$ cat src/rtl/stream_unpacker.sv
// Link receive unpacker: aligns to the idle-filled word stream, strips fill and
// re-emits header-led packets as AXI-Stream frames with start/BX0 sideband.
//
// state       | meaning
// ------------+---------------------------------------------------------
// ST_UNLOCKED | hunting for a run of n_lock_words idle words, nothing emitted
// ST_LOCKED   | aligned; idles dropped, expecting a header
// ST_PAYLOAD  | forwarding packet payload words uninspected
module stream_unpacker #(
   parameter int DATA_WIDTH         = 32,
   parameter bit INPUT_REVERSE_BITS = 1'b1,
   parameter int COUNT_WIDTH        = 32
) (
   input  logic                   clk,
   input  logic                   aresetn,
   input  logic [DATA_WIDTH-1:0]  tdata_in,
   input  logic                   tvalid_in,
   output logic                   tready_in,
   output logic [DATA_WIDTH-1:0]  tdata_out,
   output logic                   tvalid_out,
   input  logic                   tready_out,
   output logic                   tlast_out,
   output logic [1:0]             tuser_out,
   input  logic [DATA_WIDTH-1:0]  idle_word,
   input  logic [DATA_WIDTH-1:0]  idle_word_BX0,
   input  logic [DATA_WIDTH-1:0]  header,
   input  logic [DATA_WIDTH-1:0]  header_BX0,
   input  logic [DATA_WIDTH-1:0]  header_mask,
   input  logic [15:0]            packet_len,
   input  logic [7:0]             n_lock_words,
   input  logic                   fc_linkReset,
   output logic                   locked,
   output logic [COUNT_WIDTH-1:0] packet_count,
   output logic [COUNT_WIDTH-1:0] bx0_count,
   output logic [15:0]            error_count
);

   typedef enum logic [1:0] {
      ST_UNLOCKED = 2'd0,
      ST_LOCKED   = 2'd1,
      ST_PAYLOAD  = 2'd2
   } state_t;

   state_t                 state_q, state_d;
   logic [7:0]             run_q, run_d;
   logic [15:0]            remaining_q, remaining_d;
   logic [COUNT_WIDTH-1:0] pkt_cnt_q, pkt_cnt_d;
   logic [COUNT_WIDTH-1:0] bx0_cnt_q, bx0_cnt_d;
   logic [15:0]            err_cnt_q, err_cnt_d;
   logic [DATA_WIDTH-1:0]  out_data_q, out_data_d;
   logic                   out_valid_q, out_valid_d;
   logic                   out_last_q, out_last_d;
   logic [1:0]             out_user_q, out_user_d;

   logic [DATA_WIDTH-1:0]  w;
   logic                   accept;
   logic                   is_idle, is_bx0_idle, is_hbx0, is_hdr;
   logic [7:0]             lock_target;
   logic [8:0]             run_next;

   always_comb begin
      for (int i = 0; i < DATA_WIDTH; i++)
         w[i] = INPUT_REVERSE_BITS ? tdata_in[DATA_WIDTH-1-i] : tdata_in[i];
   end

   assign tready_in   = !out_valid_q || tready_out;
   assign accept      = tvalid_in && tready_in;
   assign is_bx0_idle = (w == idle_word_BX0);
   assign is_idle     = (w == idle_word) || is_bx0_idle;
   assign is_hbx0     = (((w ^ header_BX0) & header_mask) == '0);
   assign is_hdr      = !is_hbx0 && (((w ^ header) & header_mask) == '0);
   assign lock_target = (n_lock_words == 8'd0) ? 8'd1 : n_lock_words;
   // widened so a lowered n_lock_words mid-run still terminates the hunt
   assign run_next    = {1'b0, run_q} + 9'd1;

   always_comb begin
      state_d     = state_q;
      run_d       = run_q;
      remaining_d = remaining_q;
      pkt_cnt_d   = pkt_cnt_q;
      bx0_cnt_d   = bx0_cnt_q;
      err_cnt_d   = err_cnt_q;
      out_data_d  = out_data_q;
      out_valid_d = out_valid_q;
      out_last_d  = out_last_q;
      out_user_d  = out_user_q;

      if (out_valid_q && tready_out)
         out_valid_d = 1'b0;

      if (fc_linkReset) begin
         state_d = ST_UNLOCKED;
         run_d   = 8'd0;
         if (state_q == ST_PAYLOAD && err_cnt_q != 16'hFFFF)
            err_cnt_d = err_cnt_q + 16'd1;
      end else if (accept) begin
         case (state_q)
            ST_UNLOCKED: begin
               if (is_idle) begin
                  if (is_bx0_idle)
                     bx0_cnt_d = bx0_cnt_q + COUNT_WIDTH'(1);
                  if (run_next >= {1'b0, lock_target}) begin
                     state_d = ST_LOCKED;
                     run_d   = 8'd0;
                  end else begin
                     run_d = run_next[7:0];
                  end
               end else begin
                  run_d = 8'd0;
               end
            end
            ST_LOCKED: begin
               if (is_idle) begin
                  if (is_bx0_idle)
                     bx0_cnt_d = bx0_cnt_q + COUNT_WIDTH'(1);
               end else if (is_hbx0 || is_hdr) begin
                  out_data_d  = w;
                  out_valid_d = 1'b1;
                  out_user_d  = {is_hbx0, 1'b1};
                  out_last_d  = (packet_len == 16'd0);
                  pkt_cnt_d   = pkt_cnt_q + COUNT_WIDTH'(1);
                  if (is_hbx0)
                     bx0_cnt_d = bx0_cnt_q + COUNT_WIDTH'(1);
                  if (packet_len != 16'd0) begin
                     remaining_d = packet_len;
                     state_d     = ST_PAYLOAD;
                  end
               end else begin
                  if (err_cnt_q != 16'hFFFF)
                     err_cnt_d = err_cnt_q + 16'd1;
                  state_d = ST_UNLOCKED;
                  run_d   = 8'd0;
               end
            end
            ST_PAYLOAD: begin
               out_data_d  = w;
               out_valid_d = 1'b1;
               out_user_d  = 2'b00;
               out_last_d  = (remaining_q == 16'd1);
               remaining_d = remaining_q - 16'd1;
               if (remaining_q == 16'd1)
                  state_d = ST_LOCKED;
            end
            default: state_d = ST_UNLOCKED;
         endcase
      end
   end

   always_ff @(posedge clk or negedge aresetn) begin
      if (!aresetn) begin
         state_q     <= ST_UNLOCKED;
         run_q       <= 8'd0;
         remaining_q <= 16'd0;
         pkt_cnt_q   <= '0;
         bx0_cnt_q   <= '0;
         err_cnt_q   <= 16'd0;
         out_data_q  <= '0;
         out_valid_q <= 1'b0;
         out_last_q  <= 1'b0;
         out_user_q  <= 2'b00;
      end else begin
         state_q     <= state_d;
         run_q       <= run_d;
         remaining_q <= remaining_d;
         pkt_cnt_q   <= pkt_cnt_d;
         bx0_cnt_q   <= bx0_cnt_d;
         err_cnt_q   <= err_cnt_d;
         out_data_q  <= out_data_d;
         out_valid_q <= out_valid_d;
         out_last_q  <= out_last_d;
         out_user_q  <= out_user_d;
      end
   end

   assign tdata_out    = out_data_q;
   assign tvalid_out   = out_valid_q;
   assign tlast_out    = out_last_q;
   assign tuser_out    = out_user_q;
   assign locked       = (state_q != ST_UNLOCKED);
   assign packet_count = pkt_cnt_q;
   assign bx0_count    = bx0_cnt_q;
   assign error_count  = err_cnt_q;

endmodule

$ cat config.mk
export PLATFORM = ihp-sg13g2
export DESIGN_NAME = stream_unpacker
export DESIGN_NICKNAME = d
export VERILOG_FILES = /design/src/rtl/stream_unpacker.sv
export SDC_FILE = /design/constraint.sdc
export NUM_CORES = 1
export LEC_CHECK = 0
export CAP_MARGIN = 20
export CORE_ASPECT_RATIO = 1.25
export CORE_UTILIZATION = 51
export DETAILED_ROUTE_END_ITERATION = 6
export DONT_BUFFER_PORTS = 1
export PLACE_DENSITY = 0.68
export REMOVE_ABC_BUFFERS = 1
export SETUP_SLACK_MARGIN = 0.15
export SYNTH_ARGS = -nofsm -noshare
export SYNTH_HDL_FRONTEND = slang
export SYNTH_SLANG_ARGS = --single-unit
$ cat constraint.sdc
create_clock -name clk -period 2.86 [get_ports clk]
set_clock_uncertainty 0.1 [all_clocks]
set_input_delay 0.572 -clock clk [delete_from_list [all_inputs] [get_ports clk]]
set_output_delay 0.572 -clock clk [all_outputs]
set_load 0.005 [all_outputs]
==> results of run 1 <==
worst max-delay path by stage:
stage,cells after the start,endpoint,startpoint,slack [ns]
after floorplan,9,remaining_q[0],tdata_in[22],-0.004
after global placement,9,tdata_out[11],tdata_in[0],0.17
after detailed placement,10,packet_count[10],tdata_in[13],0.09
after CTS,10,packet_count[10],tdata_in[17],0.50
after global routing,9,tdata_out[11],tdata_in[18],0.34
final,10,packet_count[10],tdata_in[17],0.52
synth_stat cells (3+ instances only):
master / number
inv_1: 30
nor4_1: 16
nand2b_1: 15
and4_1: 14
xor2_1: 86
mux2_1: 32
dfrbpq_1: 142
nor3_1: 19
buf_4: 21
o21ai_1: 47
and2_1: 30
or2_1: 8
buf_8: 13
nand2_1: 50
and3_1: 12
nand3b_1: 3
a22oi_1: 42
a21o_1: 15
buf_2: 11
nor2b_1: 10
nor2_1: 39
buf_1: 30
nand4_1: 39
a221oi_1: 9
nand3_1: 29
a21oi_1: 20
xnor2_1: 121
or3_1: 4
routing by layer:
metal | track usage | vias to the layer above
Metal1 | - | 3287
Metal5 | 0 | -
Metal3 | 0.181 | 174
Metal4 | 0.00261 | 8
Metal2 | 0.254 | 3103
critical path: cells and delay by family:
| family | cells | cell delay (ns) |
|---|---|---|
| and+or+nand+nor | 6 | 1.36 |
| xor gates and xnor gates | 2 | 0.20 |
| buffers and inverters | 1 | 0.16 |
| AOI/OAI and AO/OA | 1 | 0.18 |
report_power, final:
part           total [W]  internal, W  switching, W
Sequential       0.00271      0.00270     0.0000118
Clock            0.00239      0.00167      0.000721
Combinational   0.000169    0.0000944     0.0000744
Total            0.00527      0.00446      0.000807
through the flow:
stage                     setup TNS, ns  hold slack [ns]  utilization  std cells  total power (W)
final                                 0            0.144        0.553        940          0.00527
after CTS                             0            0.164        0.553        940          0.00529
after global routing                  0           0.0493        0.553        940          0.00543
after floorplan                -0.00431            0.164            -        841          0.00286
after global placement                0            0.183        0.501        877          0.00290
after detailed placement              0            0.188        0.501        877          0.00290
sequential cells by signal, indices dropped and copies added (netlist names):
signal	cells
error_count	16
remaining_q	16
bx0_count	32
tdata_out	32
state_q	2
packet_count	32
tvalid_out	1
run_q	8
tlast_out	1
tuser_out	2
cell usage in the layout (no fill, tap or decap), types with 35 or more instances in the layout:
cell and count:
inv_1 44, nand4_1 39, o21ai_1 47, nand2_1 50, nor2_1 39, dfrbpq_1 142, xnor2_1 121, a22oi_1 42
buf_1 35, xor2_1 86
cell type report:
cell class | instances | area, um2 | area share
clock buffers | 49 | 1500 | 0.0897
clock inverters | 14 | 76.2 | 0.00454
inverters | 30 | 163 | 0.00973
multi-input cells | 669 | 7810 | 0.466
flip-flops and latches | 142 | 6960 | 0.415
repair buffers | 36 | 263 | 0.0157
cell families after synthesis:
family                 after synthesis  synth area share
flip-flops                         142             0.437
AO/OA/AOI/OAI                      133            0.0870
XOR/XNOR                           207             0.189
AND/OR/NAND/NOR                    296             0.177
multiplexers                        33            0.0378
buffers and inverters              106            0.0715
==> out/results.ini, run 1 <==
[clock_tree]
clkTransAtPathRegs_ns=0.03
clockBufferDepth=3
cts_setup_buffers=0
numCtsBuffers=49
clockRootBuffer=buf_8
cts.sinks=142
cts_resized=0
cts_tree=done
cts_hold_buf=0
clock_latency_ns=0.38
h-tree-depth=5

[synth]
synth_seq_cells=142
synthTopCellsByArea=dfrbpq_1, xnor2_1, xor2_1, mux2_1, a22oi_1
syn_area_per_cell_um2=17.3
syn_area_mm2=0.0159
synthFlopType=dfrbpq_1
yosysTopAreaCellShare=0.437
ys_seq_area_frac=0.437
synth_top_area_cell=dfrbpq_1
ys_warn_count=1
yosys.cell_types.count=36
synth_cells=917

[critical_path]
rr_startpoint=run_q[1]
reg2reg_to=run_q[1]
crit_fanout=8
required_ns=3.02
crit_path_start_kind=input pin
critPathKind=input pin to register
reg2reg_depth=11
slowest_delay_ns=0.35
crit_arrival_ns=2.50
crit_path_top_delay_cell=nor4_2
reg2reg_slack_ns=0.56
crit_path_cell_trace=xor2_1 > a22oi_1 > nand4_1 > nor4_2 > nor2_2 > nor4_2 > and2_1 > buf_2 > nand4_1 > xnor2_1
crit_path_end_kind=register

[floorplanning]
die_x_um=193
row_count=51
ioPinCount=339
die_h_um=232
core_mm2=0.0304
start_util=0.524
tap-cell-count=0
die-area_mm2=0.0449

[global_routing]
grt_max_degree=143
grt_first_pass_wirelength_um=53900
grt_overflow=0
grt_usage=0.108
antenna_found_initial=0
first_global_vias=6828

[pwr]
max-vdd-ir-drop_uv=6690
p_leak_nw=955
power.density_mw_per_mm2=314

[timing]
tightest_slew_ns=0.456
period_needed_ns=2.34
report.final.hold_viol_count=0
max_freq_mhz=427
fin_crit_sh=0.819
drv_slew=0
setup_slack_ns=0.519
drv_fanout=1
setup_violations=0
rsz0062_at_grt=false
slew_headroom=0.818

[cells_and_area]
antennaDiodeCount=0
fin_nets=1149
final_cell_area_mm2=0.0168
area_growth_pct=5.46
n_fill_cell=1596
drive_gt1_frac=0.0606

[route]
wl_per_cell_um=39.1
wl_metal4_um=1350
drc_errors=0
dr_wl_metal3_um=17200
maxUsedRoutingLayer=Metal5
ant_nets=0
finalWirelength_um=36700
drt_iter0_markers=514
wl_metal2_um=18100
num_vias=6572
first_pass_iters=4
vias_per_cell=6.99

[place]
place_area_mm2=0.0152
gp_congestion=0.740
pre_cts_slack_ns=0.0935
port_buffers=0
post-dp-hpwl_um=29500

[worst_hold_path]
holdPathEnd=state_q[0]
min_from=fc_linkReset
holdPathStages=1
min_path_type=input pin to register

[outcome]
violations=max-fanout violations
status=complete, but fails checks

[run]
maxCapViolCount=0

(Power assumes the default switching activity.)
==> run 2: changes to the inputs <==
ABC_AREA = 1   (was not set)
clock period = 2.4 ns   (was 2.86 ns; I/O delays follow)
==> run 2 against run 1 <==
The flow finishes with violations (max-fanout violations, negative setup slack). Cell count rose by 29%. Highest routed layer unchanged. Global-route usage rose by 0.57 points. Synthesized cell count rose by 15%. Clock power rose by 19%. Routed wire length rose by 7.1%. Register-to-register slack got worse by 0.71 ns. Largest cell class unchanged. Non-clock buffer count rose by 111. Via count rose by 17%. Sequential share of layout area fell by 3.2 points.
==> out/results.ini, run 2 <==
[critical_path]
worst-path-stages=27  ; +17
required_ns=2.54  ; -0.48 ns
path_common_cell=buf_1
crit_arrival_ns=2.70  ; +0.20 ns
critPathBufInv=22  ; +21
critPathKind=register to register
crit_path_end_kind=register
crit_path_top_delay_cell=dfrbpq_1
path_delay_family=buffers and inverters
slowest_delay_ns=0.19  ; -0.16 ns
crit_fanout=2  ; -6
reg2reg_depth=27  ; +16
crit_path_start_kind=register

[place]
pre_cts_slack_ns=-0.267  ; -0.360 ns
dp.cells=1101  ; +26%
gp_congestion=0.709  ; -4.2%
post-dp-hpwl_um=30800  ; +4.2%
port_buffers=0  ; unchanged

[clock_tree]
clkTransAtPathRegs_ns=0.03  ; about the same
cts_tree=done
cts_hold_buf=0  ; unchanged
cts.sinks=142  ; unchanged
numCtsBuffers=49  ; unchanged
h-tree-depth=5  ; unchanged
clock_latency_ns=0.38  ; about the same
clockRootBuffer=buf_8
clockBufferDepth=3  ; unchanged

[timing]
tns_ns=-0.170  ; -0.170 ns
period_needed_ns=2.55
max_freq_mhz=392
setup_slack_ns=-0.153  ; -0.672 ns
report.final.hold_viol_count=0  ; unchanged
tightest_slew_ns=0.280  ; -0.176 ns
fin_crit_sh=1.06
drv_fanout=1  ; unchanged
slew_headroom=0.888  ; +0.0700
rsz0062_at_grt=true
setup_violations=2  ; +2
drv_slew=0  ; unchanged

[cells_and_area]
drive_gt1_frac=0.139  ; +0.0787
fin_nets=1422  ; +24%
final_common_cell=dfrbpq_1
area_growth_pct=14.7
n_fill_cell=1602  ; +0.38%
final_cell_mix=dfrbpq_1, nand2_1, buf_1
antennaDiodeCount=0  ; unchanged
fin_cells=1213  ; +29%
utilization=0.600  ; +0.0469

[global_routing]
first_global_vias=7544  ; +10%
antenna_found_initial=0  ; unchanged
grt_usage=0.114  ; +0.00570
grt_overflow=0  ; unchanged
grt_max_degree=143  ; unchanged
grt_first_pass_wirelength_um=57100  ; +5.9%

[synth]
netlist_top_cells_count=nand2_1, dfrbpq_1, xnor2_1
syn_area_mm2=0.0159  ; -0.26%
ys_warn_count=1  ; unchanged
yosys.cell_types.count=34  ; -5.6%
syn_area_per_cell_um2=15.1  ; -13%
synth_cells=1052  ; +15%
synthTopCellsByArea=dfrbpq_1, xnor2_1, nand2_1, o21ai_1, nand3_1
synth_most_common_cell=nand2_1
synth_seq_cells=142  ; unchanged
synth_top_area_cell=dfrbpq_1
synthFlopType=dfrbpq_1
ys_seq_area_frac=0.438  ; +0.00111
yosysTopAreaCellShare=0.438  ; +0.00111

[floorplanning]
die-area_mm2=0.0448  ; -0.22%
row_count=51  ; unchanged
die_h_um=232  ; -0.11%
ioPinCount=339  ; unchanged
start_util=0.523  ; -0.00137
tap-cell-count=0  ; unchanged
die_x_um=193  ; -0.11%
core_mm2=0.0304  ; unchanged

[route]
finalWirelength_um=39300  ; +7.1%
ant_nets=0  ; unchanged
drc_errors=0  ; unchanged
first_pass_iters=5  ; +1
num_vias=7672  ; +17%
wl_per_cell_um=32.4  ; -17%
vias_per_cell=6.32  ; -9.5%
drt_iter0_markers=478  ; -7.0%

[outcome]
status=complete, but fails checks
violations=max-fanout violations, negative setup slack

[pwr]
switchingPower_w=0.00166  ; +110%
power.clock.fraction=0.362  ; -0.092
seqPwrFrac=0.521  ; +0.007
p_int_w=0.00621  ; +39%
power_w=0.00786  ; +49%
p_leak_nw=866  ; -9.3%
max-vdd-ir-drop_uv=11700  ; +74%
p_comb_frac=0.116  ; +0.084
swShare=0.211  ; +0.0577
power.density_mw_per_mm2=432  ; +38%

[worst_hold_path]
min_path_type=input pin to asynchronous set/reset pin

[run]
maxCapViolCount=0  ; unchanged

-- run 2: cell type report --
class,instances,area (um2),share of cell area
Sequential cell,142,6960,0.382
Clock inverter,14,76.2,0.00419
Timing Repair Buffer,147,1200,0.0660
Multi-Input combinational cell,749,7820,0.429
Clock buffer,49,1500,0.0826
Inverter,112,642,0.0353
-- run 2: metal layers --
| metal | GRT usage | vias to the layer above | wire length [um] |
|---|---|---|---|
| Metal5 | 0 | - | 47 |
| Metal4 | 0.00454 | 4 | 1800 |
| Metal3 | 0.184 | 246 | 17700 |
| Metal2 | 0.273 | 3559 | 19800 |
| Metal1 | - | 3863 | - |
-- run 2: cells by family (layout without fill, tap and decap cells) --
group | count (synthesis) | after routing | share of synthesized area
AO/OA/AOI/OAI | 162 | 162 | 0.0992
XOR/XNOR | 135 | 135 | 0.124
flip-flops | 142 | 142 | 0.438
AND/OR/NAND/NOR | 442 | 442 | 0.245
buffers and inverters | 161 | 322 | 0.0828
multiplexers | 10 | 10 | 0.0114
-- run 2: timing repair --
action | 4_1_cts | 5_1_grt
resized for setup | 7 | 65
pin swaps | 2 | 15
setup buffers | 26 | 23
endpoints found under the setup margin | 9 | 70
endpoints found under the hold margin | 0 | 0
-- run 2: worst paths after layout --
path                                  from               to  slack [ns]
max                        packet_count[0]  packet_count[7]       -0.15
min                                aresetn   error_count[6]        0.11
max reg2reg                packet_count[0]  packet_count[7]       -0.15
min reg2reg                       run_q[3]         run_q[3]        0.19
max in group asynchronous          aresetn     bx0_count[7]        1.92
min in group clk               tdata_in[0]    tdata_out[31]        0.13
-- run 2: power by group through the flow --
stage	Combinational, W	Sequential, W	Clock [W]
6_report	0.000916	0.00410	0.00285
5_1_grt	0.00104	0.00414	0.00300
4_1_cts	0.000895	0.00411	0.00287
3_5_place_dp	0.000899	0.00412	0
3_3_place_gp	0.000871	0.00413	0
2_1_floorplan	0.000668	0.00397	0
-- run 2: stage by stage --
| step | cell area, um2 | hold slack [ns] |
|---|---|---|
| 2_1_floorplan | 15200 | 0.168 |
| 3_3_place_gp | 16000 | 0.181 |
| 3_5_place_dp | 16000 | 0.187 |
| 4_1_cts | 17800 | 0.129 |
| 5_1_grt | 18200 | 0.0805 |
| 6_report | 18200 | 0.114 |
==> run 3: changes to the inputs <==
REMOVE_ABC_BUFFERS = not set   (was 1)
==> run 3 against run 2 <==
The flow finishes with violations (max-fanout violations). Global-route usage down 0.23 points. Worst setup slack better by 0.26 ns. Cell count shrank 2.0%. Die area is the same. Routed wire length shrank 2.2%. Clock power barely moved. Sequential power about the same. Largest power group unchanged. Worst hold slack improved by 0.011 ns. Sequential cell count stayed put. Sequential share of layout area grew 0.37 points. Count of clock-buffer cells in the layout unchanged.
==> out/results.ini, run 3 (same netlist as run 2, synthesis figures left out) <==
[route]
drt_iter0_markers=624  ; +31%
vias_per_cell=6.27  ; -0.85%
first_pass_iters=4  ; -1
wl_per_cell_um=32.4  ; -0.24%
num_vias=7456  ; -2.8%
finalWirelength_um=38500  ; -2.2%
drc_errors=0  ; unchanged
ant_nets=0  ; unchanged

[place]
gp_congestion=0.703  ; -0.76%
post-dp-hpwl_um=31100  ; +0.94%
port_buffers=0  ; unchanged

[critical_path]
crit_fanout=4  ; +2
critPathKind=register to register
required_ns=2.56  ; +0.02 ns
reg2reg_depth=18  ; -33%
crit_arrival_ns=2.45  ; -0.25 ns
rr_startpoint=packet_count[0]
reg2reg_slack_ns=0.11  ; +0.26 ns
reg2reg_to=packet_count[30]
critPathCapture=packet_count[30]
crit_path_start_kind=register
crit_path_end_kind=register
crit_start=packet_count[0]

[global_routing]
antenna_found_initial=0  ; unchanged
grt_usage=0.111  ; -0.00235
grt_max_degree=143  ; unchanged
first_global_vias=7253  ; -3.9%
grt_first_pass_wirelength_um=55200  ; -3.3%
grt_overflow=0  ; unchanged

[clock_tree]
clkTransAtPathRegs_ns=0.03  ; about the same
h-tree-depth=5  ; unchanged
clockBufferDepth=3  ; unchanged
clock_latency_ns=0.37  ; about the same
clockRootBuffer=buf_8
cts.sinks=142  ; unchanged
cts_hold_buf=0  ; unchanged
cts_tree=done
numCtsBuffers=49  ; unchanged

[cells_and_area]
final_common_cell=dfrbpq_1
final_cell_mix=dfrbpq_1, nand2_1, xnor2_1
utilization=0.595  ; -0.00508
area_growth_pct=13.7
multiInputGateArea_mm2=0.00778  ; -0.49%
drive_gt1_frac=0.146  ; +0.00618
fin_nets=1398  ; -1.7%
sequential_cell_area_mm2=0.00697  ; +0.10%
antennaDiodeCount=0  ; unchanged
n_fill_cell=1586  ; -1.0%

[timing]
drv_fanout=1  ; unchanged
slew_headroom=0.894  ; +0.00613
report.final.hold_viol_count=0  ; unchanged
period_needed_ns=2.29  ; -0.261 ns
drv_slew=0  ; unchanged
whs_ns=0.125  ; +0.0113 ns
setup_violations=0  ; -2
tightest_slew_ns=0.265  ; -0.0154 ns
fin_crit_sh=0.955  ; -0.109
max_freq_mhz=436  ; +11%
rsz0062_at_grt=true

[pwr]
seqPwrFrac=0.520  ; about the same
power.density_mw_per_mm2=436  ; +0.94%
p_leak_nw=886  ; +2.3%
swShare=0.210  ; -0.000296
p_int_w=0.00621  ; +0.12%
switchingPower_w=0.00166  ; about the same
p_comb_frac=0.117  ; about the same
max-vdd-ir-drop_uv=20500  ; +75%
power_w=0.00787  ; about the same
power.clock.fraction=0.363  ; about the same

[floorplanning]
die_x_um=193  ; unchanged
die-area_mm2=0.0448  ; unchanged
ioPinCount=339  ; unchanged
core_mm2=0.0304  ; unchanged
start_util=0.523  ; unchanged
die_h_um=232  ; unchanged
row_count=51  ; unchanged
tap-cell-count=0  ; unchanged

[run]
maxCapViolCount=0  ; unchanged

[synth]
mappedNetlistNets=1273

[outcome]
violations=max-fanout violations
status=complete, but fails checks

[worst_hold_path]
min_path_type=input pin to asynchronous set/reset pin

==> run 3: cell types whose count changed in the layout (fill, tap and decap cells not counted), moves of 5 or more <==
cell	change
nor2_1	+5
nor2_2	-5
inv_4	+5
buf_1	-30
==> run 3: per-layer routing <==
layer | wire length [um] | GRT usage
Metal2 | 19400 | 0.272
Metal3 | 17200 | 0.177
Metal4 | 1730 | 0.00367
Metal5 | 67 | 0
==> run 3: worst min-delay path by stage <==
stage | to | cells past startpoint
2_1_floorplan | run_q[3] | 2
3_3_place_gp | run_q[4] | 2
3_5_place_dp | run_q[4] | 2
4_1_cts | tdata_out[19] | 1
5_1_grt | tdata_out[27] | 1
6_report | error_count[4] | 0
==> run 3: layout make-up <==
cell class | count | area share
inverters | 112 | 0.0367
flip-flops and latches | 142 | 0.386
clock inverters | 14 | 0.00422
repair buffers | 123 | 0.0586
clock buffers | 49 | 0.0834
multi-input cells | 749 | 0.431
==> run 3: power by group through the flow <==
| stage | Sequential (W) | Combinational [W] | Clock (W) |
|---|---|---|---|
| floorplan | 0.00397 | 0.000747 | 0 |
| global placement | 0.00412 | 0.000879 | 0 |
| detailed placement | 0.00411 | 0.000916 | 0 |
| CTS | 0.00410 | 0.000906 | 0.00289 |
| global route | 0.00414 | 0.00104 | 0.00302 |
| finish | 0.00409 | 0.000920 | 0.00286 |
==> run 3: metrics by stage <==
stage	instances	TNS [ns]	instance area, um2	worst slack (ns)
3_5_place_dp	1102	-6.14	16100	-0.260
3_3_place_gp	1102	-7.00	16100	-0.254
5_1_grt	1189	-0.312	18000	-0.0854
4_1_cts	1167	0	17700	0.115
6_report	1189	0	18000	0.108
2_1_floorplan	1052	-0.189	16100	-0.0648
==> run 3: critical path: stages, from the launching register on <==
cell and delay (ns):
dfrbpq_2 0.18, nand2_2 0.07, nor3_2 0.09, nand4_1 0.18, nor3_2 0.14, nand4_1 0.12
nor3_1 0.14, nand4_1 0.15, nor3_2 0.13, nand4_1 0.11, buf_2 0.12, nor3_2 0.10
nand4_1 0.10, buf_2 0.12, nor3_2 0.10, nand3_1 0.09, nand2_1 0.05, nand2_1 0.05
nand2_1 0.03
==> run 3: repair_timing <==
item / CTS / global route
pin swaps: 0 / 21
gates resized for setup: 4 / 45
endpoints found under the setup margin: 7 / 54
endpoints found under the hold margin: 0 / 0
setup buffers: 2 / 22
